File: src/rtl/uart_tx_arbiter.sv
// Round-robin scheduler that shares one UART transmitter among NREQ byte requesters.
// Also owns the transmitter baud code, which only changes between frames.
`timescale 1ns/1ps

module uart_tx_arbiter #(
    parameter int NREQ         = 4,
    parameter int BUSY_TIMEOUT = 16
) (
    input  logic                    clk,
    input  logic                    reset,
    input  logic                    cfg_enable,
    input  logic [2:0]              cfg_baud_select,
    input  logic [NREQ-1:0]         req,
    input  logic [8*NREQ-1:0]       req_data,
    output logic [NREQ-1:0]         ack,
    output logic [$clog2(NREQ)-1:0] grant_id,
    output logic                    active,
    output logic                    timeout_err,
    output logic                    Tx_EN,
    output logic                    Tx_WR,
    output logic [7:0]              Tx_DATA,
    output logic [2:0]              baud_select,
    input  logic                    Tx_BUSY
);

    localparam int IW = $clog2(NREQ);
    localparam int CW = (BUSY_TIMEOUT > 1) ? $clog2(BUSY_TIMEOUT) : 1;
    localparam logic [CW-1:0] CNT_LAST = CW'(BUSY_TIMEOUT - 1);

    typedef enum logic [1:0] {
        IDLE,
        WRITE,
        DRAIN
    } state_t;

    state_t          state;
    logic [IW-1:0]   last;
    logic [CW-1:0]   cnt;
    logic [IW-1:0]   win;
    logic            hit;
    logic [7:0]      win_data;
    logic            grant;
    logic            frame_next;

    // Search from last+1 upward with wrap, so last is considered last.
    always_comb begin
        win = last;
        hit = 1'b0;
        for (int k = 1; k <= NREQ; k++) begin
            if (!hit && req[(int'(last) + k) % NREQ]) begin
                hit = 1'b1;
                win = IW'((int'(last) + k) % NREQ);
            end
        end
    end

    assign win_data = req_data[{win, 3'b000} +: 8];
    assign grant    = (state == IDLE) && cfg_enable && hit && !Tx_BUSY;

    always_comb begin
        frame_next = 1'b0;
        unique case (state)
            IDLE:    frame_next = grant;
            WRITE:   frame_next = Tx_BUSY || (cnt != CNT_LAST);
            DRAIN:   frame_next = Tx_BUSY;
            default: frame_next = 1'b0;
        endcase
    end

    always_ff @(posedge clk or negedge reset) begin
        if (!reset) begin
            state       <= IDLE;
            last        <= IW'(NREQ - 1);
            cnt         <= '0;
            ack         <= '0;
            grant_id    <= '0;
            active      <= 1'b0;
            timeout_err <= 1'b0;
            Tx_EN       <= 1'b0;
            Tx_WR       <= 1'b0;
            Tx_DATA     <= 8'h00;
            baud_select <= 3'b000;
        end else begin
            ack         <= '0;
            timeout_err <= 1'b0;
            active      <= frame_next;
            Tx_EN       <= cfg_enable | frame_next;
            unique case (state)
                IDLE: begin
                    baud_select <= cfg_baud_select;
                    if (grant) begin
                        Tx_DATA   <= win_data;
                        ack[win]  <= 1'b1;
                        grant_id  <= win;
                        last      <= win;
                        Tx_WR     <= 1'b1;
                        cnt       <= '0;
                        state     <= WRITE;
                    end
                end
                WRITE: begin
                    if (Tx_BUSY) begin
                        Tx_WR <= 1'b0;
                        state <= DRAIN;
                    end else if (cnt == CNT_LAST) begin
                        // Transmitter never took the byte: drop it.
                        Tx_WR       <= 1'b0;
                        timeout_err <= 1'b1;
                        state       <= IDLE;
                    end else begin
                        cnt <= cnt + 1'b1;
                    end
                end
                DRAIN: begin
                    if (!Tx_BUSY) begin
                        state <= IDLE;
                    end
                end
                default: state <= IDLE;
            endcase
        end
    end

endmodule

File: config.mk
export PLATFORM = ihp-sg13g2
export DESIGN_NAME = uart_tx_arbiter
export DESIGN_NICKNAME = d
export VERILOG_FILES = /design/src/rtl/uart_tx_arbiter.sv
export SDC_FILE = /design/constraint.sdc
export NUM_CORES = 1
export LEC_CHECK = 0
export BUFFER_PORTS_ARGS = -buffer_cell sg13g2_buf_2
export CELL_PAD_IN_SITES_DETAIL_PLACEMENT = 0
export CELL_PAD_IN_SITES_GLOBAL_PLACEMENT = 1
export CORE_MARGIN = 20
export CORE_UTILIZATION = 43
export CTS_BUF_LIST = sg13g2_buf_8
export DETAILED_ROUTE_END_ITERATION = 10
export PLACE_DENSITY = 0.9
export RECOVER_POWER = 100
export SYNTH_ARGS = -nofsm -noshare
export SYNTH_HDL_FRONTEND = slang
export SYNTH_SLANG_ARGS = --single-unit
File: constraint.sdc
create_clock -name clk -period 3.65 [get_ports clk]
set_clock_uncertainty 0.2 [all_clocks]
set_input_delay 0.1825 -clock clk [delete_from_list [all_inputs] [get_ports clk]]
set_output_delay 0.1825 -clock clk [all_outputs]
set_load 0.02 [all_outputs]
==> load_flow_metrics.sql, run 1 <==
INSERT INTO impl_metrics (metric_group, metric, value, unit) VALUES
('sta', 'final_hold_vio_count', '0', ''),
('power_and_ir_drop', 'worst_ir_drop_vdd', '1.777', 'mV'),
('final_layout', 'nets', '286', ''),
('worst_setup_path', 'setup.worst_path.end_class', 'flip-flop', ''),
('run_status', 'status', 'completed', ''),
('worst_setup_path', 'crit_path_max_fanout', '8', ''),
('global_route', 'grt_pass1_vias', '1475', ''),
('power_and_ir_drop', 'power.density_cell_area', '316.2', 'nW/um2'),
('final_layout', 'mostFrequentLayoutCells', '39 x buf_2, 36 x buf_1, 30 x inv_1', ''),
('route', 'wl', '5.673', 'mm'),
('final_layout', 'area_occupied_by_multi_input_gates', '1074', 'um2'),
('placed_design', 'place_congestion', '0.5670', ''),
('cts', 'clk_transition_reported_paths', '0.02', 'ns'),
('cts', 'cts_made_buffers', '9', ''),
('synth', 'yosysSeqAreaShare', '0.5006', ''),
('sta', 'tightestPinTransition', '0.3166', 'ns'),
('run', 'cap_viol_max_count', '0', ''),
('sta', 'post-route-worst-setup-slack', '1.904', 'ns'),
('worst_setup_path', 'worst_setup_path_start_kind', 'input pin', ''),
('floorplanning', 'top_level_ports', '64', ''),
('synth', 'synth-warning-count', '1', ''),
('synth', 'post_synth_instance_area', '2838', 'um2'),
('route', 'via_per_inst', '5.500', ''),
('floorplanning', 'die_x', '121.2', 'um'),
('synth', 'syn-num-nets', '204', ''),
('global_route', 'grt_max_degree', '9', ''),
('cts', 'ctsHoldBuffers', '2', ''),
('global_route', 'track_usage', '0.05795', ''),
('worst_setup_path', 'cp_common_cell', 'buf_1', ''),
('synth', 'synth_top_flop_cell', 'dfrbpq_1', ''),
('sta', 'fmaxAchievable', '572.9', 'MHz'),
('global_route', 'grt_pass1_wl', '9.028', 'mm'),
('sta', 'setup_tns', '0', 'ns'),
('cts', 'cts_post_setup_buffers_inserted', '0', ''),
('route', 'route.detailed.wl_per_inst', '23.25', 'um'),
('route', 'vias', '1342', ''),
('placed_design', 'place.port_buffers', '63', ''),
('sta', 'fanout_violations', '0', ''),
('route', 'drt.antenna.violating_nets', '0', ''),
('worst_setup_path', 'worstPathCellList', 'dlygate4sd3_1 -> buf_1 -> nand2b_1 -> nor2_1 -> nand2_1 -> nor3_1 -> buf_1 -> a221oi_1', ''),
('worst_setup_path', 'timing.critical_path.max_delay_family', 'buffers and inverters', ''),
('floorplanning', 'die-area', '14700', 'um2'),
('sta', 'final.hold.worst_slack', '0.01261', 'ns'),
('synth', 'syn_inst', '161', ''),
('cts', 'cts.repair.resized', '0', ''),
('floorplanning', 'floorplan.tapcells', '0', ''),
('floorplanning', 'design.core.area', '6096', 'um2'),
('synth', 'register_bit_total_from_synthesis', '29', ''),
('worst_setup_path', 'cp.arrival', '1.57', 'ns'),
('power_and_ir_drop', 'switching_share', '0.2478', ''),
('worst_setup_path', 'max_stage_delay', '0.35', 'ns'),
('global_route', 'antenna_found_initial', '0', ''),
('global_route', 'grt.overflow.total', '0', ''),
('cts', 'cts-root-to-sink-buffers', '2', ''),
('final_layout', 'antennaDiodeCount', '0', ''),
('worst_setup_path', 'required', '3.48', 'ns'),
('cts', 'clock_tree_from_tritoncts', 'built', ''),
('placed_design', 'placed_cell_area', '3380', 'um2'),
('route', 'post-route-drc-count', '0', ''),
('synth', 'yosys.cell_types.count', '33', ''),
('cts', 'cts_root_buffer', 'buf_8', ''),
('worst_setup_path', 'worstSetupPathType', 'in2reg', ''),
('sta', 'final_period_minus_worst_setup_slack', '1.746', 'ns'),
('power_and_ir_drop', 'power.leakage', '172.4', 'nW'),
('route', 'drt_pass1_iterations', '4', ''),
('placed_design', 'placed_cells', '230', ''),
('final_layout', 'area.sequential', '1421', 'um2'),
('sta', 'setup_viol', '0', ''),
('sta', 'slew_violations', '0', ''),
('cts', 'clk_latency', '0.16', 'ns'),
('final_layout', 'share_of_cells_above_drive_strength_1', '0.2459', '');
## metrics by stage
stage,utilization,total power [mW]
4_1_cts,0.5973,1.163
6_report,0.5878,1.133
2_1_floorplan,-,0.8139
3_3_place_gp,0.5545,0.8813
3_5_place_dp,0.5545,0.8854
5_1_grt,0.5878,1.196
## layer usage
metal | wire [um] | global-route usage | vias up
Metal1 | - | - | 733
Metal2 | 2560 | 0.1244 | 601
Metal4 | 70 | 0 | 0
Metal5 | 0 | 0 | -
Metal3 | 3042 | 0.1087 | 8
## layout make-up
type / count / share of cell area
Inverter: 33 / 0.05924
Multi-Input combinational cell: 93 / 0.2997
Timing Repair Buffer: 77 / 0.1808
Clock inverter: 3 / 0.004557
Clock buffer: 9 / 0.05924
Sequential cell: 29 / 0.3965
## worst paths after layout
check                      depth (start not counted)  slack [ns]                from             end
max                                                8        1.90          cfg_enable      Tx_DATA[0]
min                                                2        0.01  cfg_baud_select[1]  baud_select[1]
max reg2reg                                        7        2.05             last[0]      Tx_DATA[7]
min reg2reg                                        2        0.09         grant_id[1]     grant_id[1]
max in group asynchronous                          4        2.50               reset      Tx_DATA[0]
min in group asynchronous                          1        0.06               reset           Tx_WR
## state kept, by name (all words and copies together) (netlist names)
name	cells
baud_select	3
last	2
Tx_DATA	8
cnt	4
active	1
Tx_WR	1
ack	4
timeout_err	1
state	2
grant_id	2
Tx_EN	1
## kinds of logic after synthesis
family,Yosys count,share of synthesized area
AND/OR/NAND/NOR,47,0.1573
buffers and inverters,39,0.1157
AO/OA/AOI/OAI,33,0.1432
flip-flops,29,0.5006
multiplexers,12,0.07801
XOR/XNOR,1,0.005115
## power by group through the flow
stage | sequential, mW | combinational [mW] | clock, mW
global placement | 0.583 | 0.298 | 0
floorplan | 0.619 | 0.195 | 0
CTS | 0.584 | 0.301 | 0.278
finish | 0.582 | 0.281 | 0.270
global route | 0.590 | 0.313 | 0.293
detailed placement | 0.586 | 0.299 | 0
## cell usage after synthesis, types with 2 or more instances
library cell | n | share of area
nand2b_1 | 3 | 0.0096
a21o_1 | 2 | 0.0090
inv_1 | 27 | 0.052
mux2_2 | 2 | 0.014
nor3_2 | 2 | 0.012
or2_1 | 3 | 0.0096
mux2_1 | 10 | 0.064
nor2_1 | 6 | 0.015
o21ai_1 | 9 | 0.029
a221oi_1 | 16 | 0.082
and2_1 | 2 | 0.0064
dfrbpq_1 | 29 | 0.50
inv_4 | 6 | 0.023
a21oi_1 | 3 | 0.0096
nor2b_1 | 11 | 0.035
a21oi_2 | 2 | 0.010
nor3_1 | 2 | 0.0064
nand2_1 | 9 | 0.023
buf_1 | 2 | 0.0051
buf_8 | 2 | 0.017
Note: power is estimated with default switching activity, not from simulation.
==> run 2: changes to the inputs <==
CORE_UTILIZATION = 36   (was 43)
PLACE_DENSITY = 0.81   (was 0.9)
clock period = 1.55 ns   (was 3.65 ns; I/O delays follow)
==> run 2 against run 1 <==
Against the previous run: power increased by 140%; highest routed layer unchanged; final area is 14% higher; routed wire length increased by 17%.
==> load_flow_metrics.sql, run 2 (synthesis results as in run 1) <==
INSERT INTO impl_metrics (metric_group, metric, value, unit) VALUES
('sta', 'slew_violations', '0', ''),
('placed_design', 'dp_hpwl', '4.841', 'mm'),
('sta', 'setup_viol', '0', ''),
('sta', 'fanout_violations', '0', ''),
('placed_design', 'placed_cell_area', '3407', 'um2'),
('power_and_ir_drop', 'worst_ir_drop_vdd', '3.501', 'mV'),
('final_layout', 'fillCellCount', '411', ''),
('sta', 'worst_slew_margin_rel', '0.8755', ''),
('sta', 'post-route-worst-setup-slack', '0.1198', 'ns'),
('cts', 'h_tree_depth', '3', ''),
('cts', 'clk_latency', '0.16', 'ns'),
('final_layout', 'top_regs', 'Tx_DATA x8, ack x4, cnt x4', ''),
('route', 'drt.antenna.violating_nets', '0', ''),
('hold_path', 'worst_hold_path_type', 'in2reg', ''),
('placed_design', 'place.port_buffers', '63', ''),
('cts', 'cts-root-to-sink-buffers', '2', ''),
('cts', 'clock-sinks', '29', ''),
('route', 'wl', '6.624', 'mm'),
('worst_setup_path', 'worstPathCellList', 'dlygate4sd3_1 -> buf_2 -> nand2b_1 -> nor2_1 -> nand2_2 -> nor3_2 -> buf_1 -> nor2b_1', ''),
('floorplanning', 'placement_rows', '22', ''),
('global_route', 'track_usage', '0.05688', ''),
('power_and_ir_drop', 'power.leakage', '233.1', 'nW'),
('cts', 'clock_tree_from_tritoncts', 'built', ''),
('floorplanning', 'top_level_ports', '64', ''),
('global_route', 'grt_max_degree', '9', ''),
('sta', 'tightestPinTransition', '0.3122', 'ns'),
('final_layout', 'final_standard_cell_area_without_fillers', '4097', 'um2'),
('final_layout', 'share_of_cells_above_drive_strength_1', '0.2409', ''),
('floorplanning', 'design.core.area', '7345', 'um2'),
('final_layout', 'area_growth_syn_to_layout', '44.37', '%'),
('final_layout', 'area.sequential', '1421', 'um2'),
('route', 'drt_pass1_iterations', '4', ''),
('floorplanning', 'die-area', '16590', 'um2'),
('worst_setup_path', 'max_stage_delay', '0.35', 'ns'),
('sta', 'final_period_minus_worst_setup_slack', '1.430', 'ns'),
('worst_setup_path', 'setup.worst_path.end_class', 'flip-flop', ''),
('sta', 'grt_setup_unrepaired', 'no', ''),
('cts', 'clk_transition_reported_paths', '0.02', 'ns'),
('final_layout', 'antennaDiodeCount', '0', ''),
('sta', 'fmaxAchievable', '699.2', 'MHz'),
('route', 'vias', '1444', ''),
('final_layout', 'most_frequent_standard_cell_in_the_layout_excluding_fill_and_tap_cells', 'buf_2', ''),
('run', 'cap_viol_max_count', '0', ''),
('final_layout', 'mostFrequentLayoutCells', '41 x buf_2, 35 x buf_1, 30 x inv_1, 30 x dlygate4sd3_1, 29 x dfrbpq_1', ''),
('sta', 'setup_tns', '0', 'ns'),
('sta', 'post-route-period-util', '0.9227', ''),
('floorplanning', 'die_x', '128.8', 'um'),
('worst_setup_path', 'cp.arrival', '1.27', 'ns'),
('worst_setup_path', 'worst_setup_path_start_kind', 'input pin', ''),
('route', 'via_per_inst', '5.270', ''),
('worst_setup_path', 'critPathSlowestCell', 'dlygate4sd3_1', ''),
('cts', 'cts_made_buffers', '9', ''),
('final_layout', 'largest_register', 'Tx_DATA', ''),
('run_status', 'status', 'completed', ''),
('sta', 'final_hold_vio_count', '0', ''),
('placed_design', 'pre_cts_ws', '0.09995', 'ns'),
('floorplanning', 'initial_util', '0.3864', ''),
('global_route', 'antenna_found_initial', '0', ''),
('final_layout', 'nets', '316', ''),
('final_layout', 'largest_register_ff_count', '8', ''),
('global_route', 'grt_pass1_wl', '10.14', 'mm'),
('placed_design', 'place_congestion', '0.5943', ''),
('global_route', 'grt_pass1_vias', '1568', ''),
('route', 'route.detailed.wl_per_inst', '24.18', 'um'),
('worst_setup_path', 'required', '1.39', 'ns'),
('final_layout', 'area_occupied_by_multi_input_gates', '1096', 'um2'),
('worst_setup_path', 'timing.critical_path.max_delay_family', 'simple AND/OR/NAND/NOR gates', ''),
('floorplanning', 'dieHeight', '128.8', 'um'),
('worst_setup_path', 'crit_path_max_fanout', '7', ''),
('cts', 'cts_root_buffer', 'buf_8', ''),
('global_route', 'grt.overflow.total', '0', ''),
('power_and_ir_drop', 'power.density_cell_area', '672.4', 'nW/um2'),
('route', 'dr.first_iter.drc_count', '72', ''),
('worst_setup_path', 'cp_num_buf_inv', '3', ''),
('route', 'post-route-drc-count', '0', ''),
('worst_setup_path', 'worstSetupPathType', 'in2reg', ''),
('floorplanning', 'floorplan.tapcells', '0', '');
==> run 2: cell types whose count changed in the layout (fill, tap and decap cells not counted) <==
cell / change
buf_1: -1
buf_2: +2
buf_8: +1
dlygate4sd3_1: +28
nand2_1: -1
nand2_2: +1
nor3_1: -1
nor3_2: +1
nor4_1: -1
nor4_2: +1
==> run 2: path summary, 6_finish.rpt <==
check                        startpoint          end  slack [ns]  cells past startpoint
hold / removal             req_data[18]   Tx_DATA[2]       0.006                      4
hold reg to reg             grant_id[1]  grant_id[1]        0.09                      2
min in group asynchronous         reset       active        0.33                      2
setup reg to reg                last[0]   Tx_DATA[1]        0.15                      7
setup / recovery             cfg_enable       ack[0]        0.12                      8
max in group asynchronous         reset  grant_id[1]        0.37                      4
==> run 2: worst reg2reg max path, delay by kind of cell (launching register included) <==
| kind | cells | stage delay [ns] |
|---|---|---|
| compound gates | 3 | 0.30 |
| simple gates | 2 | 0.29 |
| flops | 1 | 0.20 |
| buf+inv | 2 | 0.28 |
==> run 2: timing repair <==
item	in CTS	in global routing
endpoints found under the hold margin	19	0
hold buffers	30	0
setup buffers	0	1
gates resized for setup	0	1
setup endpoints to repair	0	8
==> run 2: metrics by stage <==
stage	util	total power, mW	cells	hold slack (ns)
after floorplan	-	1.917	161	-0.04050
after global placement	0.4639	2.105	231	0.06640
after detailed placement	0.4639	2.116	231	0.05944
after CTS	0.5618	2.814	273	0.0008364
after global routing	0.5578	2.889	274	0.008990
final	0.5578	2.755	274	0.006042
==> run 2: metal layers <==
layer	vias up	wire, um	global-route usage
Metal4	0	8	0
Metal3	10	3004	0.09231
Metal5	-	0	0
Metal1	796	-	-
Metal2	638	3611	0.1408
==> run 2: power by group <==
part	switching (mW)	total (mW)	internal (mW)
combinational	0.390	0.744	0.353
sequential	0.0793	1.37	1.29
clock	0.213	0.644	0.430
==> run 2: cell type report <==
cell class                 instances  area share
clock inverter                     3    0.003986
inverter                          33     0.05182
multi-input combinational         93      0.2675
timing repair buffer             107      0.2781
clock buffer                       9     0.05182
sequential                        29      0.3468
==> run 3: changes to the inputs <==
CORE_UTILIZATION = 40   (was 36)
PLACE_DENSITY = 0.85   (was 0.81)
SLEW_MARGIN = 20   (was default)
clock period = 1.5 ns   (was 1.55 ns; I/O delays follow)
==> run 3 against run 2 <==
Against the previous run: combinational power shrank 0.8%; hold slack improved by 0.0028 ns; global-route usage is 0.051 points lower; sequential share of layout area is 0.12 points higher; register-to-register slack worse by 0.04 ns; final area is 0.35% lower.
==> load_flow_metrics.sql, run 3 (synthesis results as in run 1) <==
INSERT INTO impl_metrics (metric_group, metric, value, unit) VALUES
('run_status', 'status', 'completed', ''),
('final_layout', 'layout.core_utilization', '0.6122', ''),
('placed_design', 'dp_hpwl', '4.768', 'mm'),
('final_layout', 'largest_register_ff_count', '8', ''),
('route', 'vias', '1473', ''),
('final_layout', 'area.sequential', '1421', 'um2'),
('cts', 'clk_transition_reported_paths', '0.02', 'ns'),
('power_and_ir_drop', 'internal_power', '2.120', 'mW'),
('cts', 'clock_tree_from_tritoncts', 'built', ''),
('sta', 'slew_violations', '0', ''),
('final_layout', 'top_regs', 'Tx_DATA x8, ack x4, cnt x4', ''),
('power_and_ir_drop', 'power.density_cell_area', '688.7', 'nW/um2'),
('cts', 'clk_latency', '0.16', 'ns'),
('power_and_ir_drop', 'net-switching-power', '0.6918', 'mW'),
('worst_setup_path', 'max_stage_delay', '0.35', 'ns'),
('final_layout', 'nets', '316', ''),
('sta', 'post-route-worst-setup-slack', '0.1012', 'ns'),
('worst_setup_path', 'worstSetupPathType', 'in2reg', ''),
('global_route', 'track_usage', '0.05637', ''),
('cts', 'cts_made_buffers', '9', ''),
('route', 'drt_pass1_iterations', '4', ''),
('sta', 'final_hold_vio_count', '0', ''),
('worst_setup_path', 'timing.critical_path.max_delay_family', 'buffers and inverters', ''),
('worst_setup_path', 'cp.arrival', '1.23', 'ns'),
('floorplanning', 'floorplan.tapcells', '0', ''),
('sta', 'final.hold.worst_slack', '0.008880', 'ns'),
('floorplanning', 'initial_util', '0.4256', ''),
('floorplanning', 'die_x', '124.2', 'um'),
('sta', 'fmaxAchievable', '714.9', 'MHz'),
('final_layout', 'antennaDiodeCount', '0', ''),
('worst_setup_path', 'cp_num_buf_inv', '3', ''),
('run', 'cap_viol_max_count', '0', ''),
('hold_path', 'worst_hold_path_type', 'in2reg', ''),
('sta', 'grt_setup_unrepaired', 'no', ''),
('power_and_ir_drop', 'worst_ir_drop_vdd', '3.799', 'mV'),
('final_layout', 'share_of_cells_above_drive_strength_1', '0.2445', ''),
('worst_setup_path', 'required', '1.33', 'ns'),
('sta', 'final_period_minus_worst_setup_slack', '1.399', 'ns'),
('global_route', 'grt_pass1_vias', '1589', ''),
('power_and_ir_drop', 'clock_power_share', '0.234', ''),
('sta', 'setup_tns', '0', 'ns'),
('placed_design', 'place_congestion', '0.5937', ''),
('placed_design', 'pre_cts_ws', '0.1179', 'ns'),
('sta', 'worst_slew_margin_rel', '0.8639', ''),
('global_route', 'grt_pass1_wl', '9.504', 'mm'),
('route', 'route.detailed.wl_per_inst', '22.57', 'um'),
('floorplanning', 'die-area', '15430', 'um2'),
('final_layout', 'most_frequent_standard_cell_in_the_layout_excluding_fill_and_tap_cells', 'buf_2', ''),
('sta', 'fanout_violations', '0', ''),
('final_layout', 'area_occupied_by_multi_input_gates', '1094', 'um2'),
('placed_design', 'placed_cells', '232', ''),
('cts', 'cts-root-to-sink-buffers', '2', ''),
('floorplanning', 'design.core.area', '6668', 'um2'),
('cts', 'clock-sinks', '29', ''),
('sta', 'post-route-period-util', '0.9325', ''),
('power_and_ir_drop', 'power.share.sequential', '0.504', ''),
('global_route', 'antenna_found_initial', '0', ''),
('placed_design', 'place.port_buffers', '63', ''),
('power_and_ir_drop', 'power.leakage', '193.9', 'nW'),
('sta', 'setup_viol', '0', ''),
('final_layout', 'area_growth_syn_to_layout', '43.86', '%'),
('final_layout', 'final_cell_count_no_fill', '274', ''),
('route', 'post-route-drc-count', '0', ''),
('final_layout', 'largest_register', 'Tx_DATA', ''),
('final_layout', 'mostFrequentLayoutCells', '43 x buf_2, 34 x buf_1, 30 x inv_1, 30 x dlygate4sd3_1, 29 x dfrbpq_1', ''),
('route', 'via_per_inst', '5.376', ''),
('worst_setup_path', 'worstPathCellList', 'dlygate4sd3_1 -> buf_2 -> nand2b_1 -> nor2_2 -> nand2_2 -> nor3_2 -> buf_1 -> a221oi_1', ''),
('cts', 'h_tree_depth', '3', ''),
('cts', 'cts_root_buffer', 'buf_8', ''),
('worst_setup_path', 'critPathSlowestCell', 'dlygate4sd3_1', ''),
('power_and_ir_drop', 'switching_share', '0.2460', ''),
('worst_setup_path', 'crit_path_max_fanout', '5', ''),
('worst_setup_path', 'setup.worst_path.end_class', 'flip-flop', ''),
('floorplanning', 'top_level_ports', '64', ''),
('global_route', 'grt.overflow.total', '0', ''),
('floorplanning', 'dieHeight', '124.2', 'um'),
('worst_setup_path', 'worst_setup_path_start_kind', 'input pin', ''),
('route', 'wl', '6.185', 'mm'),
('route', 'drt.antenna.violating_nets', '0', ''),
('power_and_ir_drop', 'power_frac_comb', '0.262', ''),
('cts', 'cts_post_setup_buffers_inserted', '0', ''),
('route', 'dr.first_iter.drc_count', '50', ''),
('final_layout', 'fillCellCount', '345', ''),
('global_route', 'grt_max_degree', '9', ''),
('floorplanning', 'placement_rows', '21', ''),
('sta', 'tightestPinTransition', '0.3414', 'ns');
==> run 3: cell types whose count changed in the layout (fill, tap and decap cells not counted) <==
cell | before | now
a21oi_2 | 2 | 1
a21oi_1 | 3 | 4
buf_1 | 35 | 34
buf_2 | 41 | 43
nor2_2 | 0 | 1
nor2_1 | 7 | 6
buf_8 | 10 | 9
==> run 3: repair_timing <==
item | in CTS | in global routing
gates resized for setup | 0 | 2
hold buffers | 30 | 0
setup endpoints to repair | 0 | 8
endpoints found under the hold margin | 17 | 0
==> run 3: tightest hold or removal path: cells and delay by family <==
| family | cells | cell delay (ns) |
|---|---|---|
| compound gates | 2 | 0.13 |
| simple gates | 1 | 0.07 |
| buf+inv | 1 | 0.06 |
==> run 3: power groups by stage <==
stage / Sequential, mW / Combinational, mW / Clock [mW]
after CTS: 1.42 / 0.778 / 0.673
after floorplan: 1.51 / 0.474 / 0
after global routing: 1.44 / 0.806 / 0.707
after detailed placement: 1.43 / 0.730 / 0
after global placement: 1.42 / 0.724 / 0
final: 1.42 / 0.738 / 0.657
==> run 3: final cells by class <==
class	instances	area share
sequential	29	0.3480
clock inverter	3	0.004000
timing repair buffer	107	0.2760
clock buffer	9	0.05200
multi-input combinational	93	0.2680
inverter	33	0.05200
==> run 3: final timing paths <==
path | slack [ns] | startpoint | to | cells past startpoint
setup reg to reg | 0.11 | last[0] | Tx_DATA[4] | 6
setup / recovery | 0.10 | cfg_enable | Tx_DATA[4] | 8
max in group asynchronous | 0.49 | reset | Tx_DATA[4] | 3
hold reg to reg | 0.09 | grant_id[1] | grant_id[1] | 2
min in group asynchronous | 0.34 | reset | cnt[0] | 2
hold / removal | 0.009 | req_data[19] | Tx_DATA[3] | 4
==> run 3: stage by stage <==
stage	instance area, um2	total power, mW
floorplan	2838	1.981
global placement	3397	2.147
detailed placement	3397	2.159
CTS	4115	2.875
global route	4082	2.950
finish	4082	2.811
==> run 3: routing by layer <==
metal | global-route usage | up-vias | wire (um)
Metal2 | 0.1225 | 669 | 2925
Metal3 | 0.1046 | 8 | 3229
Metal5 | 0 | - | 0
Metal1 | - | 796 | -
Metal4 | 0 | 0 | 30
